===== config.mk =====
export PLATFORM = ihp-sg13g2
export DESIGN_NAME = mic_fir_filter
export DESIGN_NICKNAME = d
export VERILOG_FILES = /design/src/rtl/mic_fir_filter.sv
export SDC_FILE = /design/constraint.sdc
export NUM_CORES = 2
export LEC_CHECK = 0
export BUFFER_PORTS_ARGS = -buffer_cell sg13g2_buf_1
export CORE_MARGIN = 20
export CORE_UTILIZATION = 58
export DETAILED_ROUTE_END_ITERATION = 8
export PLACE_DENSITY = 0.77
export SETUP_SLACK_MARGIN = 0.5
export SLEW_MARGIN = 20
export SYNTH_ARGS = -nofsm -noshare
export SYNTH_HDL_FRONTEND = slang
export SYNTH_SLANG_ARGS = --single-unit

===== constraint.sdc =====
create_clock -name CLK -period 5.5 [get_ports CLK]
set_input_delay 0.55 -clock CLK [delete_from_list [all_inputs] [get_ports CLK]]
set_output_delay 0.55 -clock CLK [all_outputs]
set_load 0.005 [all_outputs]

===== src/rtl/mic_fir_filter.sv =====
// ---------------------------------------------------------------------------
// mic_fir_filter
//
// Dual-channel (left/right) FIR stage for the microphone path. One sample
// pair is filtered at a time by a single multiply-accumulate per channel,
// stepping through the taps one per cycle. Coefficients live in two banks:
// the active bank feeds the MAC while the host refills the shadow bank, and
// a swap makes the freshly loaded bank active.
//
// Ports:
//   CLK            system clock
//   RESET          synchronous, active-high reset
//   sample_in      {left[31:16], right[15:0]}, signed 16-bit samples
//   sample_ready   1-cycle strobe, sample_in valid this cycle
//   coef_data      signed coefficient word for the shadow bank
//   load_coef      write coef_data at the shadow write pointer
//   change_filter  request to swap active and shadow banks
//   fir_left_data  filtered left, saturated to 16 bits, sign-extended
//   fir_right_data filtered right, same format
//   out_valid      1-cycle strobe, new fir_*_data this cycle
//   busy           high while a sample is being filtered
//   active_bank    index of the bank used for filtering
//   overrun        sticky, a sample arrived while busy and was dropped
// ---------------------------------------------------------------------------
module mic_fir_filter #(
    parameter int TAPS      = 16,
    parameter int COEF_FRAC = 15,
    parameter int ACC_W     = 40
) (
    input  logic        CLK,
    input  logic        RESET,
    input  logic [31:0] sample_in,
    input  logic        sample_ready,
    input  logic [15:0] coef_data,
    input  logic        load_coef,
    input  logic        change_filter,
    output logic [31:0] fir_left_data,
    output logic [31:0] fir_right_data,
    output logic        out_valid,
    output logic        busy,
    output logic        active_bank,
    output logic        overrun
);

    localparam int            KW     = $clog2(TAPS);
    localparam logic [KW-1:0] K_LAST = KW'(TAPS - 1);

    localparam logic signed [ACC_W-1:0] SAT_MAX = ACC_W'(32767);
    localparam logic signed [ACC_W-1:0] SAT_MIN = -ACC_W'(32768);

    typedef enum logic [1:0] {
        S_IDLE,
        S_MAC,
        S_DONE
    } state_t;

    state_t state;
    state_t state_next;

    logic [KW-1:0] k_idx;
    logic [KW-1:0] wptr;
    logic          swap_pending;

    logic signed [15:0] hist_l  [TAPS];
    logic signed [15:0] hist_r  [TAPS];
    logic signed [15:0] coef_b0 [TAPS];
    logic signed [15:0] coef_b1 [TAPS];

    logic signed [ACC_W-1:0] acc_l;
    logic signed [ACC_W-1:0] acc_r;

    logic signed [15:0] coef_k;
    logic signed [31:0] prod_l;
    logic signed [31:0] prod_r;

    logic accept;
    logic drop;
    logic swap_now;
    logic swap_pending_next;

    // Scale back from Q-format and clamp to the signed 16-bit range.
    function automatic logic [31:0] scale_sat(input logic signed [ACC_W-1:0] a);
        logic signed [ACC_W-1:0] r;
        r = a >>> COEF_FRAC;
        if (r > SAT_MAX)
            return 32'h0000_7FFF;
        else if (r < SAT_MIN)
            return 32'hFFFF_8000;
        else
            return {{16{r[15]}}, r[15:0]};
    endfunction

    assign busy = (state != S_IDLE);

    // ------------------------------------------------------------------
    // Next-state logic
    // ------------------------------------------------------------------
    // NOTE: every signal written here gets a default first, so no path
    // leaves it unassigned and no latch is inferred.
    always_comb begin
        state_next = state;
        case (state)
            S_IDLE:  if (sample_ready) state_next = S_MAC;
            S_MAC:   if (k_idx == K_LAST) state_next = S_DONE;
            S_DONE:  state_next = S_IDLE;
            default: state_next = S_IDLE;
        endcase
    end

    // ------------------------------------------------------------------
    // Control decodes and the per-tap products
    // ------------------------------------------------------------------
    always_comb begin
        accept = (state == S_IDLE) && sample_ready;
        drop   = (state != S_IDLE) && sample_ready;

        // A swap is immediate only when the datapath is idle and no sample
        // is starting; otherwise it waits for the end of the current sample
        // so every tap of that sample sees the same bank.
        swap_now = ((state == S_IDLE) && change_filter && !sample_ready) ||
                   ((state == S_DONE) && (swap_pending || change_filter));

        swap_pending_next = swap_pending;
        if (swap_now)
            swap_pending_next = 1'b0;
        else if (change_filter)
            swap_pending_next = 1'b1;

        coef_k = active_bank ? coef_b1[k_idx] : coef_b0[k_idx];
        prod_l = 32'(hist_l[k_idx]) * 32'(coef_k);
        prod_r = 32'(hist_r[k_idx]) * 32'(coef_k);
    end

    // ------------------------------------------------------------------
    // State, datapath and coefficient storage
    // ------------------------------------------------------------------
    // NOTE: all state here uses non-blocking assignments so every register
    // samples the pre-edge values, independent of statement order.
    always_ff @(posedge CLK) begin
        if (RESET) begin
            state          <= S_IDLE;
            k_idx          <= '0;
            wptr           <= '0;
            swap_pending   <= 1'b0;
            acc_l          <= '0;
            acc_r          <= '0;
            fir_left_data  <= '0;
            fir_right_data <= '0;
            out_valid      <= 1'b0;
            active_bank    <= 1'b0;
            overrun        <= 1'b0;
            // NOTE: the coefficient banks and history lines are cleared on
            // reset on purpose: a filter restarted after reset must not mix
            // in stale samples or taps from before it.
            for (int i = 0; i < TAPS; i++) begin
                hist_l[i]  <= '0;
                hist_r[i]  <= '0;
                coef_b0[i] <= '0;
                coef_b1[i] <= '0;
            end
        end else begin
            state        <= state_next;
            out_valid    <= (state == S_DONE);
            swap_pending <= swap_pending_next;

            if (accept) begin
                for (int i = TAPS - 1; i > 0; i--) begin
                    hist_l[i] <= hist_l[i-1];
                    hist_r[i] <= hist_r[i-1];
                end
                hist_l[0] <= sample_in[31:16];
                hist_r[0] <= sample_in[15:0];
                acc_l     <= '0;
                acc_r     <= '0;
                k_idx     <= '0;
            end

            if (state == S_MAC) begin
                acc_l <= acc_l + ACC_W'(prod_l);
                acc_r <= acc_r + ACC_W'(prod_r);
                if (k_idx != K_LAST)
                    k_idx <= k_idx + 1'b1;
            end

            if (state == S_DONE) begin
                fir_left_data  <= scale_sat(acc_l);
                fir_right_data <= scale_sat(acc_r);
            end

            if (drop)
                overrun <= 1'b1;

            // The write targets the bank that is shadow before any swap in
            // this cycle, so a simultaneous load and swap publishes the word.
            if (load_coef) begin
                if (active_bank)
                    coef_b0[wptr] <= coef_data;
                else
                    coef_b1[wptr] <= coef_data;
            end

            if (swap_now) begin
                active_bank <= ~active_bank;
                wptr        <= '0;
            end else if (load_coef) begin
                wptr <= (wptr == K_LAST) ? '0 : wptr + 1'b1;
            end
        end
    end

endmodule


==> flow_summary_export.csv <==
group,metric,value,unit
timing,min_period,6385,ps
cts,cts_tree,"built",
cts,numClockSinks,1150,
timing,finalCritPeriodShare,1.161,
floorplan,die_h,573.9,µm
run_status,violations,"fanout limit, setup timing",
logic_synthesis,ys_warn_count,1,
logic_synthesis,synth.avg_cell_area,13.99,µm²
worst_setup_path,crit_type,"flip-flop to flip-flop",
floorplan,dieWidth,573.9,µm
grt,antenna_found_initial,3,
timing,worstMarginPinSlew,883.4,ps
logic_synthesis,synthTopCellsByArea,"dfrbpq_1, xnor2_1, o21ai_1",
worst_setup_path,required,5790,ps
routing,vias,100500,
placement,port_buffers,120,
logic_synthesis,ys_seq_area_frac,0.3409,
worst_setup_path,path_max_fanout,5,
floorplan,rows,140,
timing,slew_headroom,0.6477,
worst_setup_path,worst_path_max_delay_cell,"or4_1",
routing,wl_metal2,212800,µm
cts,clk_latency,480,ps
routing,firstDrtPassIters,5,
routing,wire_per_inst,27.47,µm
routing,wl_metal3,167900,µm
grt,track_usage,0.1609,
final_layout,drive_above_1_share,0.06582,
placement,dp.cells,15190,
worst_setup_path,critPathArrivalTime,6680,ps
timing,drv_fanout,2,
timing,final_hold_viol_count,0,
timing,rsz0062_at_grt,"true",
run_status,outcome,"finished with violations",
floorplan,start_util,0.5857,
cts,h-tree-depth,5,
worst_setup_path,max_stage_delay,300,ps
cts,cts.clk_slew.worst_paths,30,ps
cts,postCtsHoldBufs,0,
final_layout,layout.cells.non_filler,15830,
timing,fin_setup_tns,-15320,ps
timing,max_freq,0.1566,GHz
timing,drv_slew,0,
run,cap_viol_max_count,0,
placement,place.gp.congestion,0.5302,
routing,totalWireLength,435000,µm
grt,grt_pass1_wl,649500,µm
placement,dp_slack,-823.9,ps
final_layout,post-route-util,0.7281,
routing,via_per_inst,6.347,
logic_synthesis,ys_seq_elements,1150,
final_layout,final_cell_area,205500,µm²
worst_setup_path,critPathLaunchType,"flip-flop",
pwr,powerDensity,119.5,nW/µm²
cts,root_buffer,"buf_16",
pwr,ir_worst_vdd,5.648,mV
floorplan,coreArea,282200,µm²
logic_synthesis,syn_area,165300,µm²
worst_setup_path,setup.worst_path.end_class,"flip-flop",
placement,place_hpwl,314700,µm
logic_synthesis,synthCells,11820,
min_path,hold_path.class,"primary input to flip-flop",
routing,drt_iter0_markers,9378,
logic_synthesis,synth.distinct_cells,42,
final_layout,syn_to_final_growth,24.30,%
timing,finalSetupViolCount,33,
routing,wl_metal4,53550,µm
routing,drc_errors,0,
grt,grt_overflow,0,
logic_synthesis,yosys_most_used_dff,"dfrbpq_1",
floorplan,dieArea,329300,µm²
logic_synthesis,synth_top_area_cell,"dfrbpq_1",
grt,grt_max_degree,17,
pwr,leakage,6.262,µW
cts,clockBufferDepth,4,
floorplan,n_tap_cell,0,
timing,fin_skew,71.73,ps
worst_setup_path,r2r_slack,-890,ps
final_layout,nets,15870,
floorplan,pin_count,121,
placement,placed_cell_area,190000,µm²
worst_setup_path,path_common_cell,"buf_1",
timing,worst_slack,-885.0,ps
routing,drtAntennaViolNets,0,
grt,grt_pass1_vias,91730,
logic_synthesis,synth_top_area_frac,0.3409,
cts,cts_inserted_buffers,193,
[power by group]
part	internal (µW)	total (µW)	switching (µW)
registers	11500	11600	83.0
clock network	5530	8340	2810
logic	2050	4660	2610
[layout by cell type (no fill, tap or decap), drive strengths merged, types with 142 or more instances in the layout]
cell type / n
dfrbpq: 1150
mux2: 223
o21ai: 1199
nor2: 792
tiehi: 1150
mux4: 209
a21oi: 560
a21o: 195
buf: 4339
xor2: 298
nand2: 1492
nand2b: 678
nor3: 142
xnor2: 968
inv: 731
a22oi: 754
nand3: 235
[state kept, by name, indices dropped and copies added, names as in the netlist]
register,cells
k_idx,4
swap_pending,1
fir_left_data,16
acc_r,40
active_bank,1
hist_l,256
state,2
coef_b1,256
overrun,1
hist_r,256
wptr,4
coef_b0,256
fir_right_data,16
acc_l,40
out_valid,1
[stage by stage]
step	total power, µW	hold WS, ps
3_3_place_gp	15680	273.6
2_1_floorplan	14610	269.3
4_1_cts	24260	101.1
3_5_place_dp	15850	280.4
5_1_grt	25240	15.52
6_report	24560	273.1
[per-layer routing]
metal | part of all wire | GRT usage | up-vias
Metal1 | - | - | 47410
Metal3 | 0.39 | 0.2248 | 7146
Metal2 | 0.49 | 0.4159 | 45810
Metal5 | 0.0016 | 0 | -
Metal4 | 0.12 | 0.02342 | 121
[worst max-delay path: cells and delay by family (launching register included)]
kind	cells	cell delay [ps]
DFF	1	220
and+or+nand+nor	9	1040
buffers and inverters	34	2850
AOI/OAI and AO/OA	10	1380
xor gates and xnor gates	4	520
muxes	1	230
[final cells by class]
type	count	area (µm²)
tie cells	1150	8346
diodes	1	5.443
clock inverters	2	10.89
multi-input cells	8462	91980
flip-flops and latches	1150	56340
fillers	12180	76730
clock buffers	209	9480
inverters	729	4001
repair buffers	4130	35320
[synth_stat cells, types with 195 or more instances]
| library cell | n |
|---|---|
| mux4_1 | 209 |
| nand2_1 | 1489 |
| nand2b_1 | 673 |
| inv_1 | 720 |
| nor2_1 | 786 |
| dfrbpq_1 | 1150 |
| a22oi_1 | 754 |
| a21oi_1 | 557 |
| o21ai_1 | 1199 |
| xor2_1 | 298 |
| nand3_1 | 235 |
| mux2_1 | 223 |
| buf_1 | 1104 |
| xnor2_1 | 968 |
| a21o_1 | 195 |
[repair_timing]
action	in CTS	in global routing
gates cloned	0	0
gates resized for setup	274	220
pin swaps	222	225
setup buffers	321	113
endpoints found under the setup margin	46	52
[worst paths after layout]
check                startpoint      endpoint  cells past startpoint
setup / recovery       k_idx[2]     acc_r[24]                     58
hold / removal    sample_in[18]  hist_l[0][2]                      3
setup reg to reg       k_idx[2]     acc_r[24]                     58
hold reg to reg         overrun       overrun                      2
[logic make-up (layout without fill, tap and decap cells)]
group                     Yosys count  in the layout  share of synthesized area
other                               1           1151                 0.00004391
muxes                             432            432                    0.07266
and+or+nand+nor                  3955           3955                     0.1983
buffers and inverters            2204           5070                     0.1069
xor gates and xnor gates         1266           1266                     0.1112
DFF                              1150           1150                     0.3409
AOI/OAI and AO/OA                2809           2809                     0.1700
No activity file was read; power rests on OpenSTA's default activity.
